### src/rtl/argon_regfile_dp.sv
`default_nettype none
// ============================================================================
// Module  : argon_regfile_dp
// Brief   : Parametrised register file: two registered read ports, one write
//           port, multi-cycle hardware clear. Register 0 reads as zero.
//           Optional write-to-read bypass: define ARGON_REGFILE_BYPASS_EN.
// Revision: 1.0 - initial release
// ============================================================================
module argon_regfile_dp #(
    parameter  int DATA_W   = 16,
    parameter  int NUM_REGS = 16,
    localparam int IDX_W    = $clog2(NUM_REGS)
) (
    input  logic                 i_Clk,
    input  logic                 i_Reset_n,
    input  logic                 i_selLatch,
    input  logic [3*IDX_W-1:0]   i_selData,
    input  logic                 i_readA,
    input  logic                 i_readB,
    input  logic                 i_writeC,
    input  logic [DATA_W-1:0]    i_wrData,
    input  logic                 i_clear,
    output logic [DATA_W-1:0]    o_dataA,
    output logic                 o_validA,
    output logic [DATA_W-1:0]    o_dataB,
    output logic                 o_validB,
    output logic                 o_busy
);

    typedef enum logic [0:0] {
        IDLE  = 1'b0,
        CLEAR = 1'b1
    } state_t;

    state_t              r_state;
    state_t              w_state_nxt;
    logic [IDX_W-1:0]    r_clr_cnt;
    logic [IDX_W-1:0]    w_clr_cnt_nxt;

    logic [IDX_W-1:0]    r_idx_a;
    logic [IDX_W-1:0]    r_idx_b;
    logic [IDX_W-1:0]    r_idx_c;

    // Register 0 has no storage; it is synthesised as a constant zero on read.
    logic [DATA_W-1:0]   r_regs [1:NUM_REGS-1];

    logic                w_idle_ops;
    logic                w_wr_en;
    logic [DATA_W-1:0]   w_rd_a;
    logic [DATA_W-1:0]   w_rd_b;

    function automatic logic idx_ok(input logic [IDX_W-1:0] idx);
        return (idx != '0) && (int'(idx) < NUM_REGS);
    endfunction

    function automatic logic [DATA_W-1:0] rd_word(input logic [IDX_W-1:0] idx);
        logic [DATA_W-1:0] v;
        v = '0;
        if (idx_ok(idx)) begin
            v = r_regs[idx];
        end
        return v;
    endfunction

    // Strobes are only honoured in IDLE and not in the cycle that starts a clear.
    assign w_idle_ops = (r_state == IDLE) && !i_clear;
    assign w_wr_en    = w_idle_ops && i_writeC && idx_ok(r_idx_c);
    assign o_busy     = (r_state == CLEAR);

    always_comb begin
        w_rd_a = rd_word(r_idx_a);
        w_rd_b = rd_word(r_idx_b);
`ifdef ARGON_REGFILE_BYPASS_EN
        if (w_wr_en && (r_idx_a == r_idx_c)) begin
            w_rd_a = i_wrData;
        end
        if (w_wr_en && (r_idx_b == r_idx_c)) begin
            w_rd_b = i_wrData;
        end
`endif
    end

    always_comb begin
        w_state_nxt   = r_state;
        w_clr_cnt_nxt = r_clr_cnt;
        case (r_state)
            IDLE: begin
                if (i_clear) begin
                    w_state_nxt   = CLEAR;
                    w_clr_cnt_nxt = IDX_W'(1);
                end
            end
            CLEAR: begin
                if (r_clr_cnt == IDX_W'(NUM_REGS - 1)) begin
                    w_state_nxt   = IDLE;
                    w_clr_cnt_nxt = '0;
                end else begin
                    w_clr_cnt_nxt = r_clr_cnt + IDX_W'(1);
                end
            end
            default: begin
                w_state_nxt   = IDLE;
                w_clr_cnt_nxt = '0;
            end
        endcase
    end

    always_ff @(posedge i_Clk or negedge i_Reset_n) begin
        if (!i_Reset_n) begin
            r_state   <= IDLE;
            r_clr_cnt <= '0;
        end else begin
            r_state   <= w_state_nxt;
            r_clr_cnt <= w_clr_cnt_nxt;
        end
    end

    always_ff @(posedge i_Clk or negedge i_Reset_n) begin
        if (!i_Reset_n) begin
            r_idx_a <= '0;
            r_idx_b <= '0;
            r_idx_c <= '0;
        end else if (w_idle_ops && i_selLatch) begin
            r_idx_a <= i_selData[IDX_W-1:0];
            r_idx_b <= i_selData[2*IDX_W-1:IDX_W];
            r_idx_c <= i_selData[3*IDX_W-1:2*IDX_W];
        end
    end

    always_ff @(posedge i_Clk or negedge i_Reset_n) begin
        if (!i_Reset_n) begin
            for (int i = 1; i < NUM_REGS; i++) begin
                r_regs[i] <= '0;
            end
        end else if (r_state == CLEAR) begin
            r_regs[r_clr_cnt] <= '0;
        end else if (w_wr_en) begin
            r_regs[r_idx_c] <= i_wrData;
        end
    end

    always_ff @(posedge i_Clk or negedge i_Reset_n) begin
        if (!i_Reset_n) begin
            o_dataA  <= '0;
            o_validA <= 1'b0;
            o_dataB  <= '0;
            o_validB <= 1'b0;
        end else begin
            o_validA <= w_idle_ops && i_readA;
            o_validB <= w_idle_ops && i_readB;
            if (w_idle_ops && i_readA) begin
                o_dataA <= w_rd_a;
            end
            if (w_idle_ops && i_readB) begin
                o_dataB <= w_rd_b;
            end
        end
    end

endmodule
`default_nettype wire

### config.mk
export PLATFORM = asap7
export DESIGN_NAME = argon_regfile_dp
export DESIGN_NICKNAME = d
export VERILOG_FILES = /design/src/rtl/argon_regfile_dp.sv
export SDC_FILE = /design/constraint.sdc
export NUM_CORES = 1
export LEC_CHECK = 0
export ABC_AREA = 1
export BUFFER_PORTS_ARGS = -buffer_cell BUFx4_ASAP7_75t_R
export CAP_MARGIN = 40
export CORE_UTILIZATION = 28
export CORNER = BC
export CTS_CLUSTER_DIAMETER = 15
export DETAILED_ROUTE_END_ITERATION = 8
export MAX_ROUTING_LAYER = M5
export PLACE_DENSITY = 0.49
export SETUP_SLACK_MARGIN = 50.0
export SLEW_MARGIN = 10
export SYNTH_ARGS = -nofsm -noshare
export SYNTH_HDL_FRONTEND = slang
export SYNTH_SLANG_ARGS = --single-unit
### constraint.sdc
# times in ps, capacitances in fF
create_clock -name i_Clk -period 335 [get_ports i_Clk]
set_clock_uncertainty 20 [all_clocks]
set_input_delay 50.25 -clock i_Clk [delete_from_list [all_inputs] [get_ports i_Clk]]
set_output_delay 50.25 -clock i_Clk [all_outputs]
set_load 1 [all_outputs]
==> out/qor.csv, run 1 <==
metric,value,unit
status,finished clean,
Max-slew headroom,39.22,%
vias in the first global route,19717,
"Data required, critical path",369,ps
FP Rows,119,
M3 usage,19.76,%
CP arrival,318,ps
Pwr Density,24630,nW/um^2
unrepaired setup endpoints after global routing,false,
startpoint class of the critical path,register,
Static Leak,151.3,nW
"commonest non-fill, non-tap cell in the layout",OAI21x1,
setup TNS,0,ps
gr ovfl total,0,
synthesized flop and latch total,291,
M2 GRT Util,22.30,%
CP cell instances,BUFx24 -> BUFx24 -> OAI21x1 -> NOR2x1 -> OAI21x1 -> AOI21x1 -> AOI21x1,
port bufs,69,
Final setup viols,0,
Worst Tran Pin Value,194.5,ps
ANT cells,0,
Mean Syn Cell Area,0.1387,sq um
Total GRT Usage,12.00,%
H-Tree Depth,1,
Die Wd,34.35,microns
pin count of the biggest net entering global routing,103,
boundary pin count,70,
"slowest stage delay, CP",51,ps
P&R area growth vs syn,12.30,%
drt total wl,9207,microns
HP Class,input pin to register,
synth warn,1,
Max-Cap Viols,0,
number of distinct library cells after synthesis,30,
detailed-router iteration count before antenna repair,4,
Post-route DRC,0,
share of layout cells above drive strength 1,13.69,%
grt M4 use,1.327,%
first-pass GRT wire length,13240,microns
GR peak layer,M2,
CTS tree,built,
most frequent cells in the layout,"OAI21x1, AOI21x1, DFFASRHQNx1, TIEHIx1, NOR2x1",
worst-path fanout max,80,
full die area,1180,sq um
CTS Buf Count,18,
Clock Path Buffers,3,
core area,1038,sq um
CP Capture Type,register,
worst path bufs/invs,2,
Initial Util,28.25,%
Slew Limit Fails,0,
Worst path slowest cell,DFFASRHQNx1,
"Top FF cell, synth",DFFASRHQNx1,
Final #Nets,2485,
initial drt markers,324,
Detail Route Antenna Nets,0,
clock sinks,291,
Tcrit/Tclk final,84.77,%
Fmax,3522,MHz
Via density,8.074,
Post-DP HPWL,6159,microns
Peak supply drop,0.007644,V
netlist area before placement,293.1,sq um
Post-Syn Instances,2113,
clock latency on the worst-skew pair,69,ps
hold slack final,2.303,ps
async set-reset flop share out of synthesis,100.0,%
CP Class,register to register,
post-layout min period,284.0,ps
Die Height,34.35,microns
root buf cell,BUFx8,
total number of vias,22275,
CP top delay family,compound AO/OA/AOI/OAI gates,
share of the yosys chip area belonging to registers,37.63,%
drt wl/cell,3.337,microns
gpl congestion,0.6300,
clock-pin slew on the worst setup and hold paths,17,ps
Final Hold Viols,0,
layer usage:
layer,up-vias,routed length (microns)
M5,0,164
M2,13324,3680
M4,96,631
M1,7634,-
M7,-,0
M6,0,0
M3,1221,4731
repair_timing:
item | in CTS | in global routing
gates resized for setup | 0 | 1
setup endpoints to repair | 0 | 13
endpoints found under the hold margin | 148 | 0
setup buffers | 0 | 1
hold buffers | 79 | 0
cell type report:
cell class	instances	area [sq um]
tie cells	291	12.73
well taps	298	8.690
fillers	4675	708.4
repair buffers	233	23.37
inverters	93	4.272
multi-input cells	1522	162.3
clock buffers	28	7.261
clock inverters	3	0.2187
flip-flops and latches	291	110.3
synth_stat cells, types with 6 or more instances:
cell         count  area [sq um]
NAND3x1         48         7.698
INVx1           88         3.849
AOI21x1        353         41.17
NAND2x2          9         1.312
AO21x1          45         3.937
NOR2x2           6        0.8748
AND3x1          15         1.312
DFFASRHQNx1    291         110.3
NAND2x1        195         17.06
OR4x1          102         10.41
NOR2x1         212         18.55
BUFx2          166         12.10
AOI22x1         16         2.333
AND4x1          16         1.633
AND2x2          39         3.412
BUFx3           25         2.187
BUFx6f           8         1.166
OAI21x1        389         45.37
OR3x1           64         5.599
worst min-delay path, cell delays in order:
cell     delay [ps]
BUFx2            10
BUFx4            22
NAND3x1          15
OAI21x1           6
kinds of logic after synthesis:
logic type / share of synthesized area (%)
compound gates: 32.17
buf+inv: 7.004
flops: 37.63
other cells: 0.01492
simple gates: 23.18
path summary, 6_finish.rpt:
path	cells after the start	start	slack [ps]	end
max in group asynchronous	6	i_Reset_n	199	r_regs[29]
max	7	r_idx_b[0]	51	o_dataB[3]
min in group asynchronous	5	i_Reset_n	15	r_regs[2]
min	4	i_wrData[0]	2	r_regs[192]
min reg2reg	1	r_regs[73]	18	r_regs[73]
max reg2reg	7	r_idx_b[0]	51	o_dataB[3]
through the flow:
step | instance area, sq um | setup slack (ps) | cells | util, % | power [mW]
floorplan | 305.8 | 111.7 | 2403 | - | 5.989
global placement | 314.6 | 55.05 | 2644 | 30.32 | 6.911
detailed placement | 315.1 | 56.35 | 2646 | 30.37 | 6.954
CTS | 328.3 | 55.05 | 2756 | 31.64 | 8.075
global route | 329.2 | 54.98 | 2759 | 31.72 | 8.390
finish | 329.2 | 51.03 | 2759 | 31.72 | 8.107
state kept, by name (all words and copies together), names as in the netlist:
register,cells
o_dataA,16
o_dataB,16
r_clr_cnt,4
r_idx_a,4
o_validA,1
o_validB,1
r_idx_b,4
r_regs,240
r_idx_c,4
o_busy,1
report_power, final:
group	switching (mW)	total [mW]	internal, mW
clock network	0.495	1.10	0.608
registers	0.446	1.98	1.53
logic	3.38	5.02	1.65
No activity file was read; power rests on OpenSTA's default activity.
==> run 2, diff against run 1 <==
PLACE_DENSITY = 0.5   (was 0.49)
clock period = 240 ps   (was 335 ps; I/O delays follow)
==> run 2 against run 1 <==
Worst setup slack got worse by 42 ps; largest power group unchanged; cell count grew 10%; clock-buffer cell count decreased by 1; final area is 16% higher; sequential cell count did not move; register-to-register slack lost 42 ps; routed wire length grew 11%; core utilization up 5.1 points; non-clock buffer count rose by 281.
==> out/qor.csv, run 2 (synthesized netlist as in run 1, its figures left out) <==
metric,value,unit
FILL cells,4887,
clock-pin slew on the worst setup and hold paths,17,ps
Die Wd,34.35,microns
pin count of the biggest net entering global routing,52,
Clock Path Buffers,3,
FP Rows,119,
Internal,6.993,mW
Combinational Power Share,68.4,%
total number of vias,24208,
Worst path most repeated cell,BUFx12f,
CP Capture Type,register,
Switching Share,49.18,%
Final setup viols,0,
ANT cells,0,
Worst Tran Pin Value,112.1,ps
startpoint class of the critical path,register,
post-layout min period,230.7,ps
Post-DP HPWL,6445,microns
unrepaired setup endpoints after global routing,true,
"commonest non-fill, non-tap cell in the layout",OAI21x1,
CP arrival,265,ps
Seq pwr share,20.3,%
HP Class,input pin to register,
switching pwr,6.768,mW
Post-route DRC,0,
Total GRT Usage,12.64,%
gpl congestion,0.6189,
gr ovfl total,0,
design area,382.4,sq um
setup TNS,0,ps
CTS Buf Count,18,
P&R area growth vs syn,30.47,%
Pwr Density,35980,nW/um^2
root buf cell,BUFx8,
CTS tree,built,
"slowest stage delay, CP",51,ps
status,finished clean,
Fmax,4334,MHz
CP Class,register to register,
H-Tree Depth,1,
boundary pin count,70,
clock sinks,291,
most frequent cells in the layout,"OAI21x1, AOI21x1, DFFASRHQNx1, TIEHIx1, NOR2x1",
clock latency on the worst-skew pair,72,ps
initial drt markers,483,
Max-slew headroom,64.98,%
hold slack final,1.019,ps
"Data required, critical path",274,ps
Via density,7.961,
share of layout cells above drive strength 1,26.21,%
Final #Nets,2766,
CP cell instances,INVx3 -> NOR2x2 -> NAND2x2 -> BUFx3 -> BUFx12f -> BUFx12f -> BUFx16f -> OR4x1 -> OAI21x1,
Tcrit/Tclk final,96.14,%
vias in the first global route,20367,
Worst path slowest cell,DFFASRHQNx1,
drt total wl,10230,microns
detailed-router iteration count before antenna repair,4,
first-pass GRT wire length,13830,microns
Detail Route Antenna Nets,0,
worst-path fanout max,8,
full die area,1180,sq um
Reg with most FFs,r_regs,
drt wl/cell,3.364,microns
Initial Util,28.25,%
Slew Limit Fails,0,
largest registers,"r_regs x240, o_dataA x16, o_dataB x16",
clock network power share,11.3,%
Placed Area,324.4,sq um
Largest register FFs,240,
Max-Cap Viols,0,
Final Hold Viols,0,
Static Leak,215.7,nW
port bufs,69,
core area,1038,sq um
Peak supply drop,0.01317,V
Die Height,34.35,microns
[run 2: cell types whose count changed in the layout (fill, tap and decap cells not counted), moves of 10 or more]
cell,previous run,this run
BUFx6f,34,136
NOR2x2,6,39
NAND3x1,48,30
BUFx12f,0,70
NAND2x2,10,28
BUFx16f,18,28
BUFx4,68,40
BUFx3,48,140
INVx1,82,54
INVx2,8,31
NAND3x2,0,18
NOR2x1,212,179
NAND2x1,194,176
BUFx4f,0,23
[run 2: timing repair]
| item | CTS | global route |
|---|---|---|
| resized for setup | 171 | 240 |
| hold endpoints to repair | 185 | 0 |
| hold buffers | 84 | 0 |
| setup buffers | 59 | 94 |
| pin swaps | 64 | 136 |
| endpoints found under the setup margin | 321 | 321 |
| cloned | 36 | 28 |
[run 2: power by group through the flow]
stage               clock network [mW]  registers (mW)  logic [mW]
global route                      1.62            2.83        9.70
global placement                     0            2.80        7.09
CTS                               1.56            2.76        8.28
detailed placement                   0            2.81        7.15
floorplan                            0            2.68        5.82
finish                            1.56            2.79        9.41
[run 2: worst paths after layout]
path	depth (start not counted)	end	slack, ps	startpoint
max	9	r_regs[143]	9	o_busy
min	5	r_regs[196]	1	i_wrData[4]
max reg2reg	9	r_regs[143]	9	o_busy
min reg2reg	1	r_regs[77]	19	r_regs[77]
max in group asynchronous	6	r_regs[87]	115	i_Reset_n
min in group asynchronous	5	r_regs[232]	8	i_Reset_n
[run 2: through the flow]
| stage | worst slack (ps) | cells | utilization [%] | power [mW] |
|---|---|---|---|---|
| finish | 9.254 | 3041 | 36.86 | 13.76 |
| global route | 7.039 | 3041 | 36.86 | 14.15 |
| CTS | 20.98 | 2918 | 34.51 | 12.61 |
| detailed placement | 4.622 | 2707 | 31.26 | 9.960 |
| global placement | 7.214 | 2707 | 31.26 | 9.884 |
| floorplan | 19.31 | 2403 | - | 8.502 |
[run 2: area by class of cell]
type / instances / area, sq um / share of cell area [%]
clock buffers: 27 / 7.086 / 1.853
tie cells: 291 / 12.73 / 3.328
well taps: 298 / 8.690 / 2.272
repair buffers: 514 / 69.93 / 18.28
inverters: 93 / 4.797 / 1.254
clock inverters: 5 / 0.6998 / 0.1830
flip-flops and latches: 291 / 110.3 / 28.84
multi-input cells: 1522 / 168.2 / 43.98
[run 2: metal layers]
layer / wire [microns] / track usage, % / vias up
M2: 3855 / 23.22 / 14314
M5: 206 / 1.371 / 0
M7: 0 / - / -
M6: 0 / - / 0
M3: 5187 / 20.62 / 1586
M4: 981 / 1.817 / 127
M1: - / - / 8181
[run 2: critical path: cells and delay by family, from the launching register on]
family / cells / cell delay, ps
buffers and inverters: 5 / 76
DFF: 1 / 51
and+or+nand+nor: 3 / 50
AOI/OAI and AO/OA: 1 / 7
==> run 3, diff against run 2 <==
==> constraint.sdc (replaced) <==
# times in ps, capacitances in fF
create_clock -name i_Clk -period 240 [get_ports i_Clk]
set_clock_uncertainty 20 [all_clocks]
set_input_delay 24 -clock i_Clk [delete_from_list [all_inputs] [get_ports i_Clk]]
set_output_delay 24 -clock i_Clk [all_outputs]
set_load 1 [all_outputs]
==> run 3 against run 2 <==
Global-route usage rose by 0.25 points; first-iteration DRC count fell by 6.4%; critical path type unchanged; core utilization fell by 0.59 points; non-clock buffer count rose by 9; clock power barely moved; cell count rose by 0.30%; sequential share of layout area rose by 0.47 points; final area fell by 1.6%.
==> out/qor.csv, run 3 (synthesized netlist as in run 1, its figures left out) <==
metric,value,unit
Initial Util,28.25,%
Peak supply drop,0.01396,V
Slew Limit Fails,0,
largest registers,"r_regs x240, o_dataA x16, o_dataB x16",
initial drt markers,452,
Fmax,4406,MHz
H-Tree Depth,1,
Max-Cap Viols,0,
"Data required, critical path",280,ps
worst-path fanout max,16,
CTS tree,built,
CP Capture Type,register,
Clock Path Buffers,3,
Die Wd,34.35,microns
Final #Nets,2775,
"slowest stage delay, CP",53,ps
FILL cells,4832,
pin count of the biggest net entering global routing,49,
gr ovfl total,0,
Reg with most FFs,r_regs,
Detail Route Antenna Nets,0,
drt wl/cell,3.336,microns
RR Startpoint,o_busy,
power consumption,13.44,mW
"commonest non-fill, non-tap cell in the layout",OAI21x1,
Static Leak,205.4,nW
first-pass GRT wire length,14200,microns
clock-pin slew on the worst setup and hold paths,15,ps
setup TNS,0,ps
Post-DP HPWL,6523,microns
Final setup viols,0,
drt total wl,10180,microns
Placed Cells incl. Taps,2710,
Die Height,34.35,microns
full die area,1180,sq um
Final Hold Viols,0,
clock sinks,291,
CP cell instances,INVx3 -> NOR2x2 -> NAND2x2 -> BUFx6f -> NOR2x2 -> BUFx3 -> NAND2x1 -> OAI21x1,
ANT cells,0,
total number of vias,24313,
Pwr Density,35720,nW/um^2
CTS Buf Count,18,
Max-slew headroom,64.87,%
unrepaired setup endpoints after global routing,true,
Worst path slowest cell,DFFASRHQNx1,
Worst Tran Pin Value,112.4,ps
FP Rows,119,
gpl congestion,0.6380,
Worst path most repeated cell,NOR2x2,
multi-input gate area in the final layout,165.8,sq um
boundary pin count,70,
post-layout min period,226.9,ps
"non-filler cells, final",3050,
share of layout cells above drive strength 1,25.40,%
Largest register FFs,240,
R2R Setup Slk,13,ps
P&R area growth vs syn,28.38,%
CP Class,register to register,
CP arrival,267,ps
vias in the first global route,21127,
R2R Path End,r_regs[57],
Total GRT Usage,12.88,%
root buf cell,BUFx8,
startpoint class of the critical path,register,
sequential standard cell area,110.3,sq um
path depth of the worst reg2reg path,8,
core area,1038,sq um
port bufs,69,
status,finished clean,
Post-route DRC,0,
detailed-router iteration count before antenna repair,4,
Tcrit/Tclk final,94.56,%
clock latency on the worst-skew pair,70,ps
most frequent cells in the layout,"OAI21x1, AOI21x1, DFFASRHQNx1, TIEHIx1, NOR2x1",
Via density,7.971,
HP Class,input pin to asynchronous set/reset pin,
## run 3: cell types whose count changed in the layout (fill, tap and decap cells not counted), sizes merged
cell	previous run	this run
BUF	541	549
INV	97	98
## run 3: worst max-delay path by stage
| stage | from | to | slack [ps] | depth (start not counted) |
|---|---|---|---|---|
| floorplan | o_busy | r_regs[69] | 19 | 9 |
| global placement | o_busy | r_regs[72] | 4 | 8 |
| detailed placement | o_busy | r_regs[73] | 4 | 8 |
| CTS | o_busy | r_regs[36] | 25 | 7 |
| global route | o_busy | r_regs[120] | 10 | 8 |
| finish | o_busy | r_regs[57] | 13 | 8 |
## run 3: what timing repair did
action / in CTS / in global routing
setup endpoints to repair: 308 / 304
hold buffers: 133 / 1
setup buffers: 66 / 38
gates resized for setup: 243 / 127
cloned: 44 / 25
endpoints found under the hold margin: 578 / 19
pin swaps: 90 / 89
## run 3: critical path: cells and delay by family, from the launching register on
family / cells / cell delay, ps
simple gates: 4 / 57
compound gates: 1 / 10
flops: 1 / 53
buf+inv: 3 / 54
## run 3: power breakdown
group | total [mW] | switching [mW] | internal (mW) | leakage (nW)
clock | 1.55 | 0.713 | 0.834 | 7.27
sequential | 2.78 | 0.639 | 2.14 | 30.4
combinational | 9.11 | 5.33 | 3.78 | 168
total | 13.4 | 6.68 | 6.76 | 205
## run 3: final cells by class
class	count	area share, %
multi-input cells	1522	44.07
flip-flops and latches	291	29.32
repair buffers	523	17.58
tie cells	291	3.383
well taps	298	2.309
clock buffers	26	1.864
inverters	93	1.294
clock inverters	6	0.1821
## run 3: layer usage
| metal | wire [microns] | vias up | GRT usage, % |
|---|---|---|---|
| M3 | 5249 | 1591 | 21.48 |
| M4 | 875 | 101 | 1.260 |
| M7 | 0 | - | - |
| M6 | 0 | 0 | - |
| M1 | - | 8209 | - |
| M5 | 150 | 0 | 1.037 |
| M2 | 3899 | 14412 | 23.99 |
## run 3: stage by stage
step           setup slack, ps  hold WS [ps]  cell area [sq um]  utilization (%)
3_3_place_gp             4.355         11.21              323.9            31.21
4_1_cts                  24.59        0.3015              363.8            35.06
3_5_place_dp             4.067         10.53              323.9            31.21
6_report                 13.06        0.4528              376.3            36.27
5_1_grt                  10.08      -0.01696              376.3            36.27
2_1_floorplan            19.31        -12.90              308.7                -
